**src/rtl/nibble_word_assembler.sv**
```systemverilog
`default_nettype none
// ============================================================================
//  Module   : nibble_word_assembler
//  Purpose  : Rebuilds DATA_W-bit words from NIB_W-bit beats. Beats are
//             packed LSB-first into an accumulator. A word closes when a beat
//             carries in_last or when the word reaches full width. The word
//             is then held in an output register under a valid/ready
//             handshake.
//  Macro    : NIBBLE_PARITY_EN - when defined, each beat is checked for even
//             parity over {in_par, in_nib}, and out_err reports the OR of the
//             beat errors across the word. When undefined, in_par is ignored
//             and out_err is tied to 0.
//  Ports    : clk, rst                    clock, async active-high reset
//             in_valid/in_ready           beat handshake
//             in_nib, in_last, in_par     beat data, terminator, parity bit
//             out_valid/out_ready         word handshake
//             out_data, out_count         assembled word, beats in word (1..N)
//             out_err                     parity error seen in this word
//  Revision : 1.0 - initial release
// ============================================================================
module nibble_word_assembler #(
  parameter int DATA_W = 32,
  parameter int NIB_W  = 4
) (
  input  logic                                   clk,
  input  logic                                   rst,
  input  logic                                   in_valid,
  output logic                                   in_ready,
  input  logic [NIB_W-1:0]                       in_nib,
  input  logic                                   in_last,
  input  logic                                   in_par,
  output logic                                   out_valid,
  input  logic                                   out_ready,
  output logic [DATA_W-1:0]                      out_data,
  output logic [$clog2(DATA_W/NIB_W+1)-1:0]      out_count,
  output logic                                   out_err
);

  localparam int N     = DATA_W / NIB_W;
  localparam int CNT_W = $clog2(N) + 1;

  localparam logic [CNT_W-1:0] c_cnt_last = CNT_W'(N - 1);
  localparam logic [CNT_W-1:0] c_cnt_one  = CNT_W'(1);

  logic [DATA_W-1:0] r_acc;
  logic [CNT_W-1:0]  r_cnt;
  logic [DATA_W-1:0] r_out_data;
  logic [CNT_W-1:0]  r_out_count;
  logic              r_out_valid;

  logic [DATA_W-1:0] w_merged;
  logic              w_accept;
  logic              w_complete;
  logic              w_beat_err;

  // Ready only depends on the output register state and the consumer.
  assign in_ready   = !r_out_valid || out_ready;
  assign w_accept   = in_valid && in_ready;
  assign w_complete = in_last || (r_cnt == c_cnt_last);

  // Accumulator with the current beat dropped into slot r_cnt. Slots above
  // r_cnt are still zero because the accumulator is cleared on every close.
  always_comb begin
    w_merged = r_acc;
    w_merged[r_cnt*NIB_W +: NIB_W] = in_nib;
  end

  always_ff @(posedge clk or posedge rst) begin
    if (rst) begin
      r_acc       <= '0;
      r_cnt       <= '0;
      r_out_data  <= '0;
      r_out_count <= '0;
      r_out_valid <= 1'b0;
    end else begin
      // A completed transfer drops valid; a completing beat accepted in the
      // same cycle overrides this below and reloads the register.
      if (r_out_valid && out_ready) begin
        r_out_valid <= 1'b0;
      end
      if (w_accept) begin
        if (w_complete) begin
          r_out_data  <= w_merged;
          r_out_count <= r_cnt + c_cnt_one;
          r_out_valid <= 1'b1;
          r_acc       <= '0;
          r_cnt       <= '0;
        end else begin
          r_acc <= w_merged;
          r_cnt <= r_cnt + c_cnt_one;
        end
      end
    end
  end

`ifdef NIBBLE_PARITY_EN
  logic r_acc_err;
  logic r_out_err;

  // Even parity: a nonzero XOR across data and parity bit flags an error.
  assign w_beat_err = ^{in_par, in_nib};

  always_ff @(posedge clk or posedge rst) begin
    if (rst) begin
      r_acc_err <= 1'b0;
      r_out_err <= 1'b0;
    end else if (w_accept) begin
      if (w_complete) begin
        r_out_err <= r_acc_err | w_beat_err;
        r_acc_err <= 1'b0;
      end else begin
        r_acc_err <= r_acc_err | w_beat_err;
      end
    end
  end

  assign out_err = r_out_err;
`else
  logic w_unused_par;
  assign w_unused_par = in_par;
  assign w_beat_err   = 1'b0;
  assign out_err      = w_beat_err;
`endif

  assign out_valid = r_out_valid;
  assign out_data  = r_out_data;
  assign out_count = r_out_count;

endmodule
`default_nettype wire

```
**config.mk**
```make
export PLATFORM = asap7
export DESIGN_NAME = nibble_word_assembler
export DESIGN_NICKNAME = d
export VERILOG_FILES = /design/src/rtl/nibble_word_assembler.sv
export SDC_FILE = /design/constraint.sdc
export NUM_CORES = 1
export LEC_CHECK = 0
export ABC_AREA = 1
export ABC_CLOCK_PERIOD_IN_PS = 200
export BUFFER_PORTS_ARGS = -buffer_cell BUFx4_ASAP7_75t_R
export CELL_PAD_IN_SITES_DETAIL_PLACEMENT = 1
export CELL_PAD_IN_SITES_GLOBAL_PLACEMENT = 2
export CORE_UTILIZATION = 41
export CORNER = BC
export DETAILED_ROUTE_END_ITERATION = 7
export GPL_TIMING_DRIVEN = 0
export PLACE_DENSITY_LB_ADDON = 0.1
export SETUP_SLACK_MARGIN = 2.0
export SYNTH_ARGS = -nofsm -noshare
export SYNTH_HDL_FRONTEND = slang
export SYNTH_SLANG_ARGS = --single-unit
```
**constraint.sdc**
```tcl
# times in ps, capacitances in fF
create_clock -name clk -period 200 [get_ports clk]
set_clock_uncertainty 10 [all_clocks]
set_input_delay 20 -clock clk [delete_from_list [all_inputs] [get_ports clk]]
set_output_delay 20 -clock clk [all_outputs]
set_load 1 [all_outputs]
```
## Word level (Yosys, flattened, before mapping)

Index checks and enable logic that the tools add are counted.

| word-level totals | value |
|---|---|
| bits in registers | 73 |
| bits of input ports | 10 |
| output and inout bits | 39 |
| logic and storage cells | 22 |

| cells by class | value |
|---|---|
| $add $sub $neg | 2 |
| equal/unequal tests | 1 |
| shift operators | 2 |
| mux-type cells | 6 |
| reduce and logical (&&, ||, !) cells | 6 |

Operator list:

| cell | count |
|---|---|
| negator 6 -> 34 bit | 1 |
| variable shift 4 x 34 -> 32 bit, first input constant | 1 |
| variable part select 4 x 34 -> 32 bit | 1 |
| bitwise mux 32 bit | 1 |
| 2-to-1 mux 32 bit | 1 |
| adder 4 x 1 -> 4 bit, second input constant | 1 |
| equality test 4 x 3 -> 1 bit, second input constant | 1 |
| 2-to-1 mux 4 bit | 1 |
| 2-to-1 mux 1 bit | 3 |
| logical AND 1 bit | 2 |
| logical OR 1 bit | 2 |
| AND reduction 2 bit | 1 |
| logical NOT 1 bit | 1 |

## Longest topological paths before layout

Gate-level depths: netlist (run 1).

| depth | value |
|---|---|
| depth after elaboration | 4 |
| gate-level depth with buffers | 8 |
| gate-level depth less buffers | 6 |

## Worst setup path after synthesis (run 1)

No wires, ideal clock.

| timing path | value |
|---|---|
| path kind | register to register |
| start | register r_cnt[2] |
| end | register r_out_count[0] (netlist: out_count[0]) |
| setup time | 15.0 ps |
| arrival time | 165.5 ps |
| required time | 175.0 ps |
| slack | 9.5 ps |
| stages on the path, launching flop included | 8 |
| buffers on the path | 1 |
| period minus slack after synthesis | 190.5 ps |
| cell sequence | DFFASRHQNx1 > INVx4 > NAND2x2 > NOR2x2 > OAI21x1 > BUFx6f > NAND2x1 > NAND2x1 |

| on the way | value |
|---|---|
| longest elaborated chain between the ends | 3 |

Ends and longest elaborated chain:

| item | line | RTL |
|---|---|---|
| start, declared | 46 | `logic [CNT_W-1:0] r_cnt;` |
| start signal, assigned | 90 | `r_cnt <= r_cnt + c_cnt_one;` |
| equality test 4 x 3 -> 1 bit | 59 | `assign w_complete = in_last \|\| (r_cnt == c_cnt_last);` |
| logical OR 1 bit | 59 |  |
| AND reduction 2 bit (no source line) | -- |  |
| end signal, assigned | 84 | `r_out_count <= r_cnt + c_cnt_one;` |
| end, declared | 48 | `logic [CNT_W-1:0] r_out_count;` |

No other way between the ends.
A chain may end at the register's enable or synchronous reset.

## Final worst setup path (run 1)

| timing path | value |
|---|---|
| start | register r_cnt[3] |
| end | register r_out_data[1] (netlist: out_data[1]) |

| on the way | value |
|---|---|
| longest elaborated chain between the ends | 3 |
| elaborated cells between the ends (all ways) | 7 |
| those cells by class | 1 x add/sub; 1 x eq/ne; 2 x shift; 1 x mux; 2 x reduce/logical |

Ends and longest elaborated chain:

| item | line | RTL |
|---|---|---|
| negator 6 -> 34 bit or equality test 4 x 3 -> 1 bit (tied branches) | 65, 59 |  |
| variable part select 4 x 34 -> 32 bit (tied with other cells) | 65 | `w_merged[r_cnt*NIB_W +: NIB_W] = in_nib;` |
| bitwise mux 32 bit or AND reduction 2 bit (tied branches) | -- |  |
| end signal, assigned | 83 | `r_out_data <= w_merged;` |
| end, declared | 47 | `logic [DATA_W-1:0] r_out_data;` |

Several ways; a longest one is shown, not always the timed one.

==> results.sh, run 1 <==
export IMPL_status="finished, final reports clean"
export IMPL_htree_levels=3
export IMPL_post_drt_wl_per_cell_um=2.04
export IMPL_final_cell_mix="122 x OAI21x1, 73 x DFFASRHQNx1, 73 x TIEHIx1, 55 x BUFx4, 46 x INVx1"
export IMPL_worstReg2RegStart="r_cnt[3]$_DFFE_PP0P_"
export IMPL_postPlaceCellArea_um2=71.5
export IMPL_viasPerCell=6.49
export IMPL_clock_power_share=0.316
export IMPL_seq_power_share=0.326
export IMPL_path_clk_slew_ps=16
export IMPL_cts_buffer_depth=2
export IMPL_cts_sinks=73
export IMPL_p_switching_mw=0.540
export IMPL_final_layout_size_suffix_gt1_frac=0.231
export IMPL_cts_buffers_inserted=9
export IMPL_swShare=0.374
export IMPL_drv_cap=0
export IMPL_pwr_share_comb=0.358
export IMPL_synthSimpleGateAreaFrac=0.108
export IMPL_netlist_instances=408
export IMPL_synth_xor_xnor_area_share=0.00266
export IMPL_fillers=1008
export IMPL_crit_path_end_kind="register"
export IMPL_vias=4225
export IMPL_cts_tree="built"
export IMPL_leakage_nw=36.7
export IMPL_powerDensity_nw_per_um2=19100
export IMPL_area_growth_pct=25.1
export IMPL_initial_core_util=0.420
export IMPL_crit_arrival_ps=221
export IMPL_min_path_type="input pin to register"
export IMPL_grt_pass1_wl_um=2130
export IMPL_dr_first_iter_drc_count=60
export IMPL_grt_max_degree=34
export IMPL_rsz0062_at_grt="yes"
export IMPL_yosysUniqueCellTypes=23
export IMPL_dp_cells=616
export IMPL_slew_headroom=0.740
export IMPL_multi_input_area_um2=27.6
export IMPL_synth_cell_area_um2=60.4
export IMPL_required_ps=224
export IMPL_syn_avg_cell_area_um2=0.148
export IMPL_fin_cells=651
export IMPL_fin_setup_tns_ps=0
export IMPL_portBuffers=46
export IMPL_fin_crit_ps=197
export IMPL_p_int_mw=0.904
export IMPL_design_core_area_um2=144
export IMPL_slew_viol_final=0
export IMPL_worstSetupPathType="register to register"
export IMPL_die_area_um2=200
export IMPL_finalPower_mw=1.44
export IMPL_grt_pass1_vias=4148
export IMPL_finalCritPeriodShare=0.983
export IMPL_fmax_mhz=5090
export IMPL_final_common_cell="OAI21x1"
export IMPL_cts_root_buffer="BUFx4"
export IMPL_postLayoutCoreUtil=0.526
export IMPL_max_vdd_ir_drop_uv=3610
export IMPL_antenna_cells=0
export IMPL_track_usage=0.0872
export IMPL_fin_nets=568
export IMPL_insertion_delay_ps=47
export IMPL_synth_comb_area_leader="compound AO/OA/AOI/OAI gates"
export IMPL_gp_congestion=0.530
export IMPL_die_w_um=14.1
export IMPL_place_hpwl_um=975
export IMPL_finalSetupViolCount=0
export IMPL_worstHoldStart="out_ready"
export IMPL_drc=0
export IMPL_synth_compound_area_share=0.342
export IMPL_tightest_slew_ps=83.2
export IMPL_synthAdderAreaFrac=0
export IMPL_drt_wl_total_um=1330
export IMPL_crit_fanout=10
export IMPL_die_h_um=14.1
export IMPL_startpoint="r_cnt[3]$_DFFE_PP0P_"
export IMPL_antenna_left=0
export IMPL_gr_total_overflow=0
export IMPL_cp_start_kind="register"
export IMPL_synth_seq_area_share=0.458
export IMPL_hold_viol=0
export IMPL_ioPinCount=49
export IMPL_rows=44
export IMPL_ys_seq_elements=73
export IMPL_register_area_um2=27.7
export IMPL_ys_warn_count=1
export IMPL_drtPass1Iterations=2
export IMPL_fin_area_um2=75.6
registers in the layout, indices dropped and copies added (netlist names):
name       flops
r_cnt          4
out_data      32
r_acc         32
out_count      4
out_valid      1
synth_stat cells (all sizes together):
library cell  number  area share
OAI21            122        0.24
DFFASRHQN         73        0.46
INV               51       0.038
NOR2              39       0.059
AOI21             30       0.058
AO21              29       0.042
BUF               29       0.049
NAND2             22       0.034
NOR3               4       0.011
AND2               3      0.0043
AO22               3      0.0065
TIEHI              1     0.00072
TIELO              1     0.00072
XOR2               1      0.0027
power groups by stage:
stage               sequential [mW]  clock [mW]  combinational [mW]
floorplan                     0.479           0               0.371
global placement              0.482           0               0.489
detailed placement            0.482           0               0.500
CTS                           0.472       0.464               0.517
global route                  0.474       0.482               0.544
finish                        0.471       0.457               0.517
repair_timing:
action                                  CTS  global route
setup buffers                             5             1
endpoints found under the hold margin    42             0
gates cloned                              0             0
hold buffers                             13             0
endpoints found under the setup margin   59            51
resized for setup                         6             9
pin swaps                                 3             3
metal layers:
layer	vias up	wire length, um	track usage	part of all wire
M3	169	653	0.174	0.49
M2	2445	538	0.196	0.41
M4	49	87	0.0238	0.066
M1	1562	-	-	-
M5	0	49	0.0338	0.037
M6	0	0	0	0
M7	-	0	0	0
cell families after synthesis:
group / after synthesis
simple gates: 68
compound gates: 184
buf+inv: 80
other cells: 2
flops: 73
xor+xnor: 1
critical path, cell delays in order (launching register included):
cell	delay (ps)
DFFASRHQNx1	44
BUFx6f	18
INVx1	10
NOR2x1	15
AOI21x1	26
BUFx2	37
OAI21x1	13
OAI21x1	7
worst paths after layout:
path	to	slack (ps)	depth (start not counted)
hold / removal	r_acc[30]$_DFFE_PP0P_	4	4
min in group asynchronous	out_data[5]$_DFFE_PP0P_	5	4
max in group asynchronous	r_cnt[2]$_DFFE_PP0P_	111	5
setup / recovery	out_data[1]$_DFFE_PP0P_	3	7
setup reg to reg	out_data[1]$_DFFE_PP0P_	3	7
hold reg to reg	r_acc[29]$_DFFE_PP0P_	32	1
cell type report:
cell class	instances	share of cell area
Sequential cell	73	0.366
Multi-Input combinational cell	253	0.365
Timing Repair Buffer	67	0.0901
Buffer	29	0.0428
Tie cell	74	0.0428
Tap cell	88	0.0340
Inverter	51	0.0311
Clock buffer	16	0.0280
per-stage QoR:
| step | hold WS (ps) | setup WS [ps] |
|---|---|---|
| global route | 2.40 | -3.34 |
| global placement | 31.9 | -22.8 |
| detailed placement | 31.9 | -7.52 |
| CTS | 2.55 | 0.0366 |
| floorplan | 15.3 | 9.50 |
| finish | 4.12 | 3.49 |
Note: power is estimated with default switching activity, not from simulation.
==> run 2, diff against run 1 <==
==> constraint.sdc (replaced) <==
# times in ps, capacitances in fF
create_clock -name clk -period 200 [get_ports clk]
set_clock_uncertainty 10 [all_clocks]
set_input_delay 0 -clock clk [delete_from_list [all_inputs] [get_ports clk]]
set_output_delay 0 -clock clk [all_outputs]
set_load 1 [all_outputs]
==> run 2 against run 1 <==
- count of clock-buffer cells in the layout did not move
- power up 0.69%
- global-route usage up 0.089 points
- clock power barely moved
- final cell count increased by 2.0%
- combinational power rose by 2%
- setup slack gained 5.8 ps
- fmax is 3.1% higher
- largest power group unchanged
==> results.sh, run 2 (same netlist as run 1, synthesis figures left out) <==
export IMPL_status="finished, final reports clean"
export IMPL_dr_first_iter_drc_count=58
export IMPL_critPathSlowestCell="DFFASRHQNx1"
export IMPL_vias=4250
export IMPL_drv_cap=0
export IMPL_crit_arrival_ps=214
export IMPL_max_vdd_ir_drop_uv=3980
export IMPL_worstSetupPathType="register to register"
export IMPL_cp_start_kind="register"
export IMPL_fin_nets=581
export IMPL_drt_wl_total_um=1330
export IMPL_htree_levels=3
export IMPL_hold_viol=0
export IMPL_place_hpwl_um=975
export IMPL_ioPinCount=49
export IMPL_critPathMostFrequentCell="OAI21x1"
export IMPL_gr_total_overflow=0
export IMPL_multi_input_area_um2=27.6
export IMPL_cts_sinks=73
export IMPL_die_h_um=14.1
export IMPL_drc=0
export IMPL_final_cell_mix="122 x OAI21x1, 73 x DFFASRHQNx1, 73 x TIEHIx1, 55 x BUFx4, 47 x INVx1"
export IMPL_required_ps=223
export IMPL_dp_cells=616
export IMPL_hold_ws_ps=1.76
export IMPL_fin_crit_ps=191
export IMPL_antenna_left=0
export IMPL_final_layout_size_suffix_gt1_frac=0.247
export IMPL_postLayoutCoreUtil=0.532
export IMPL_finalCritPeriodShare=0.953
export IMPL_portBuffers=46
export IMPL_finalPower_mw=1.45
export IMPL_crit_path_end_kind="register"
export IMPL_slew_viol_final=0
export IMPL_fin_setup_tns_ps=0
export IMPL_leakage_nw=37.2
export IMPL_rows=44
export IMPL_track_usage=0.0881
export IMPL_fmax_mhz=5240
export IMPL_wl_m4_um=87
export IMPL_tightest_slew_ps=78.0
export IMPL_finalSetupViolCount=0
export IMPL_design_core_area_um2=144
export IMPL_crit_fanout=10
export IMPL_slowest_delay_ps=44
export IMPL_powerDensity_nw_per_um2=19000
export IMPL_cts_root_buffer="BUFx4"
export IMPL_rsz0062_at_grt="no"
export IMPL_drtPass1Iterations=3
export IMPL_critical_path_cell_chain="BUFx6f -> INVx1 -> NOR2x1 -> AOI21x1 -> BUFx3 -> OAI21x1 -> OAI21x1"
export IMPL_grt_pass1_vias=4202
export IMPL_die_w_um=14.1
export IMPL_cts_buffers_inserted=9
export IMPL_grt_pass1_wl_um=2160
export IMPL_wl_m3_um=658
export IMPL_post_drt_wl_per_cell_um=2.01
export IMPL_startpoint="r_cnt[3]$_DFFE_PP0P_"
export IMPL_grt_max_degree=34
export IMPL_final_common_cell="OAI21x1"
export IMPL_top_layer_used="M5"
export IMPL_gp_congestion=0.530
export IMPL_initial_core_util=0.420
export IMPL_fillers=1019
export IMPL_register_area_um2=27.7
export IMPL_antenna_cells=0
export IMPL_area_growth_pct=26.6
export IMPL_min_path_type="input pin to asynchronous set/reset pin"
export IMPL_viasPerCell=6.40
export IMPL_fin_cells=664
export IMPL_die_area_um2=200
export IMPL_insertion_delay_ps=47
export IMPL_path_clk_slew_ps=17
export IMPL_slew_headroom=0.756
export IMPL_worstReg2RegStart="r_cnt[3]$_DFFE_PP0P_"
export IMPL_cts_buffer_depth=2
export IMPL_wirelength_m2_um=539
export IMPL_cts_tree="built"
## run 2: cell types whose count changed in the layout (fill, tap and decap cells not counted), sizes merged
cell and change:
BUF +13
## run 2: per-stage QoR
step	instance area [um2]	setup WS, ps
after global routing	76.5	3.86
after CTS	76.0	3.09
after floorplan	63.6	9.50
after detailed placement	71.5	-7.52
after global placement	70.8	-7.20
final	76.5	9.31
## run 2: area by class of cell
cell class,count,share of cell area
sequential,73,0.362
multi-input combinational,253,0.361
timing repair buffer,80,0.101
tie,74,0.0423
buffer,29,0.0421
tap,88,0.0335
inverter,51,0.0305
clock buffer,16,0.0276
## run 2: repair_timing
| action | 4_1_cts | 5_1_grt |
|---|---|---|
| hold buffers | 25 | 1 |
| pin swaps | 3 | 1 |
| endpoints found under the setup margin | 58 | 53 |
| setup buffers | 5 | 1 |
| gates resized for setup | 4 | 12 |
| endpoints found under the hold margin | 98 | 1 |
## run 2: final timing paths
kind,to,slack (ps),depth (start not counted)
min in group clk,r_cnt[0]$_DFFE_PP0P_,3,5
hold / removal,out_data[4]$_DFFE_PP0P_,2,6
setup / recovery,out_data[26]$_DFFE_PP0P_,9,7
setup reg to reg,out_data[26]$_DFFE_PP0P_,9,7
hold reg to reg,r_acc[29]$_DFFE_PP0P_,32,1
max in group asynchronous,r_acc[24]$_DFFE_PP0P_,143,6
## run 2: layer usage
layer / vias to the layer above / global-route usage
M1: 1588 / -
M2: 2447 / 0.199
M3: 165 / 0.175
M4: 50 / 0.0238
M5: 0 / 0.0338
M6: 0 / 0
M7: - / 0
## run 2: worst max-delay path: cells and delay by family (launching register included)
| kind | cells | cell delay [ps] |
|---|---|---|
| buffers and inverters | 3 | 57 |
| AO/OA/AOI/OAI | 3 | 46 |
| flip-flops | 1 | 44 |
| AND/OR/NAND/NOR | 1 | 15 |
## run 2: report_power, final
part	internal (mW)	switching [mW]
clock	0.265	0.191
combinational	0.207	0.321
sequential	0.441	0.0299
total	0.913	0.542
==> run 3, diff against run 2 <==
ABC_AREA = not set   (was 1)
CORE_UTILIZATION = 40   (was 41)
==> run 3 against run 2 <==
- register-to-register slack got worse by 3 ps
- synthesized cell count decreased by 1.7%
- non-clock buffer count unchanged
- core utilization decreased by 0.85 points
- clock power decreased by 11%
- via count increased by 2.1%
- power decreased by 0.30%
- count of clock-buffer cells in the layout decreased by 1
- combinational power decreased by 2%
==> results.sh, run 3 <==
export IMPL_syn_avg_cell_area_um2=0.142
export IMPL_initial_core_util=0.414
export IMPL_ioPinCount=49
export IMPL_final_layout_size_suffix_gt1_frac=0.356
export IMPL_viasPerCell=6.67
export IMPL_max_vdd_ir_drop_uv=5560
export IMPL_vias=4341
export IMPL_die_h_um=14.0
export IMPL_rr_worst_depth=6
export IMPL_cts_root_buffer="BUFx4"
export IMPL_drc=0
export IMPL_cts_buffers_inserted=9
export IMPL_yosysUniqueCellTypes=29
export IMPL_finalCritPeriodShare=0.968
export IMPL_grt_pass1_wl_um=2200
export IMPL_ys_seq_elements=73
export IMPL_antenna_left=0
export IMPL_fillers=998
export IMPL_cts_sinks=73
export IMPL_area_growth_pct=26.4
export IMPL_tightest_slew_ps=66.9
export IMPL_fin_setup_tns_ps=0
export IMPL_finalPower_mw=1.45
export IMPL_status="finished, final reports clean"
export IMPL_grt_max_degree=42
export IMPL_synthTopCellsByCount="76 x INVx1, 73 x DFFASRHQNx1, 38 x OA21x2"
export IMPL_insertion_delay_ps=47
export IMPL_cts_tree="built"
export IMPL_async_flop_share=1.00
export IMPL_worstSetupPathType="register to register"
export IMPL_powerDensity_nw_per_um2=20100
export IMPL_slew_headroom=0.791
export IMPL_grt_pass1_vias=4148
export IMPL_whs_path_depth=5
export IMPL_yosysTopAreaCellShare=0.484
export IMPL_crit_path_end_kind="register"
export IMPL_r2r_end="r_acc[30]$_DFFE_PP0P_"
export IMPL_synth_cell_area_um2=57.1
export IMPL_drv_cap=0
export IMPL_place_hpwl_um=978
export IMPL_die_w_um=14.0
export IMPL_postLayoutCoreUtil=0.524
export IMPL_htree_levels=3
export IMPL_gp_congestion=0.552
export IMPL_ys_warn_count=1
export IMPL_netlist_instances=401
export IMPL_rrSetupSlack_ps=6
export IMPL_required_ps=224
export IMPL_fin_crit_ps=194
export IMPL_antenna_cells=0
export IMPL_dr_first_iter_drc_count=95
export IMPL_startpoint="out_valid$_DFF_PP0_"
export IMPL_yosysMostFrequentCell="INVx1"
export IMPL_cts_buffer_depth=2
export IMPL_min_path_type="input pin to register"
export IMPL_fin_nets=570
export IMPL_gr_total_overflow=0
export IMPL_fmax_mhz=5170
export IMPL_cp_endpoint="r_acc[30]$_DFFE_PP0P_"
export IMPL_yosysTopAreaCell="DFFASRHQNx1"
export IMPL_synth_seq_area_share=0.484
export IMPL_drtPass1Iterations=4
export IMPL_design_core_area_um2=138
export IMPL_post_drt_wl_per_cell_um=2.14
export IMPL_ys_flop_type="DFFASRHQNx1"
export IMPL_portBuffers=46
export IMPL_final_common_cell="INVx1"
export IMPL_track_usage=0.0913
export IMPL_path_clk_slew_ps=18
export IMPL_finalSetupViolCount=0
export IMPL_crit_arrival_ps=217
export IMPL_rsz0062_at_grt="no"
export IMPL_cp_start_kind="register"
export IMPL_final_cell_mix="74 x INVx1, 73 x DFFASRHQNx1, 73 x TIEHIx1, 55 x BUFx4, 44 x BUFx2"
export IMPL_die_area_um2=195
export IMPL_worstReg2RegStart="out_valid$_DFF_PP0_"
export IMPL_rows=43
export IMPL_hold_ws_ps=1.82
export IMPL_leakage_nw=35.2
export IMPL_hold_viol=0
export IMPL_netlist_top_cells_area="DFFASRHQNx1 48%, OA21x2 6.8%, INVx1 5.8%"
export IMPL_crit_fanout=10
export IMPL_slew_viol_final=0
export IMPL_drt_wl_total_um=1390
[run 3: changes by cell type in the layout (fill, tap and decap cells not counted), sizes merged, moves of 6 or more]
| cell | change |
|---|---|
| OAI21 | -116 |
| OA21 | +38 |
| NOR2 | -29 |
| INV | +26 |
| AO32 | +25 |
| AND2 | +19 |
| OR4 | +16 |
| AND4 | +13 |
| AOI21 | -13 |
| NAND2 | -13 |
| OR3 | +8 |
| AO21 | -6 |
| OA31 | +6 |
[run 3: critical path: stages, from the launching register on]
cell,delay (ps)
DFFASRHQNx1,44
OR2x2,19
BUFx3,18
AND2x4,18
NAND2x1,18
BUFx2,32
AND2x2,20
[run 3: area by class of cell]
class | instances | area, um2 | area share
Inverter | 76 | 3.35 | 0.0464
Buffer | 32 | 2.90 | 0.0402
Clock buffer | 15 | 1.78 | 0.0246
Multi-Input combinational cell | 217 | 23.3 | 0.323
Timing Repair Buffer | 77 | 7.38 | 0.102
Tie cell | 74 | 3.24 | 0.0448
Clock inverter | 1 | 0.0729 | 0.00101
Tap cell | 86 | 2.51 | 0.0347
Sequential cell | 73 | 27.7 | 0.383
[run 3: cells by family after synthesis]
kind of cell / count (synthesis) / share of synthesized area
AOI/OAI and AO/OA: 125 / 0.250
xor gates and xnor gates: 2 / 0.00561
buffers and inverters: 109 / 0.107
DFF: 73 / 0.484
other: 2 / 0.00153
and+or+nand+nor: 90 / 0.152
[run 3: repair_timing]
item / in CTS / in global routing
resized for setup: 2 / 12
setup endpoints to repair: 49 / 36
gates cloned: 0 / 1
hold buffers: 26 / 0
endpoints found under the hold margin: 77 / 0
pin swaps: 0 / 0
setup buffers: 1 / 2
[run 3: how the worst min path moves through the flow]
stage / start / endpoint / slack (ps)
global placement: in_valid / out_data[30]$_DFFE_PP0P_ / 17
finish: in_nib[0] / r_acc[24]$_DFFE_PP0P_ / 2
CTS: out_ready / out_valid$_DFF_PP0_ / 0.2
detailed placement: in_valid / out_data[30]$_DFFE_PP0P_ / 17
global route: out_ready / out_valid$_DFF_PP0_ / 1
floorplan: in_nib[0] / r_acc[24]$_DFFE_PP0P_ / -6
[run 3: report_power, final]
part           total, mW  switching, mW  internal, mW
Combinational      0.516          0.249         0.267
Clock              0.408          0.190         0.218
Sequential         0.527         0.0380         0.489
Total               1.45          0.476         0.974
[run 3: metal layers]
metal  vias up  part of all wire  wire length [um]  track usage
M4          45             0.061                85       0.0172
M5           0             0.027                37       0.0290
M1        1613                 -                 -            -
M7           -                 0                 0            0
M6           0                 0                 0            0
M2        2482              0.39               540        0.206
M3         201              0.52               731        0.192
[run 3: stage by stage]
| step | instances | worst slack [ps] | cell area [um2] |
|---|---|---|---|
| after floorplan | 473 | 13.1 | 60.3 |
| after global placement | 605 | -3.66 | 67.5 |
| after detailed placement | 606 | -4.98 | 67.8 |
| after CTS | 649 | 1.67 | 71.8 |
| after global routing | 651 | 2.22 | 72.2 |
| final | 651 | 6.49 | 72.2 |
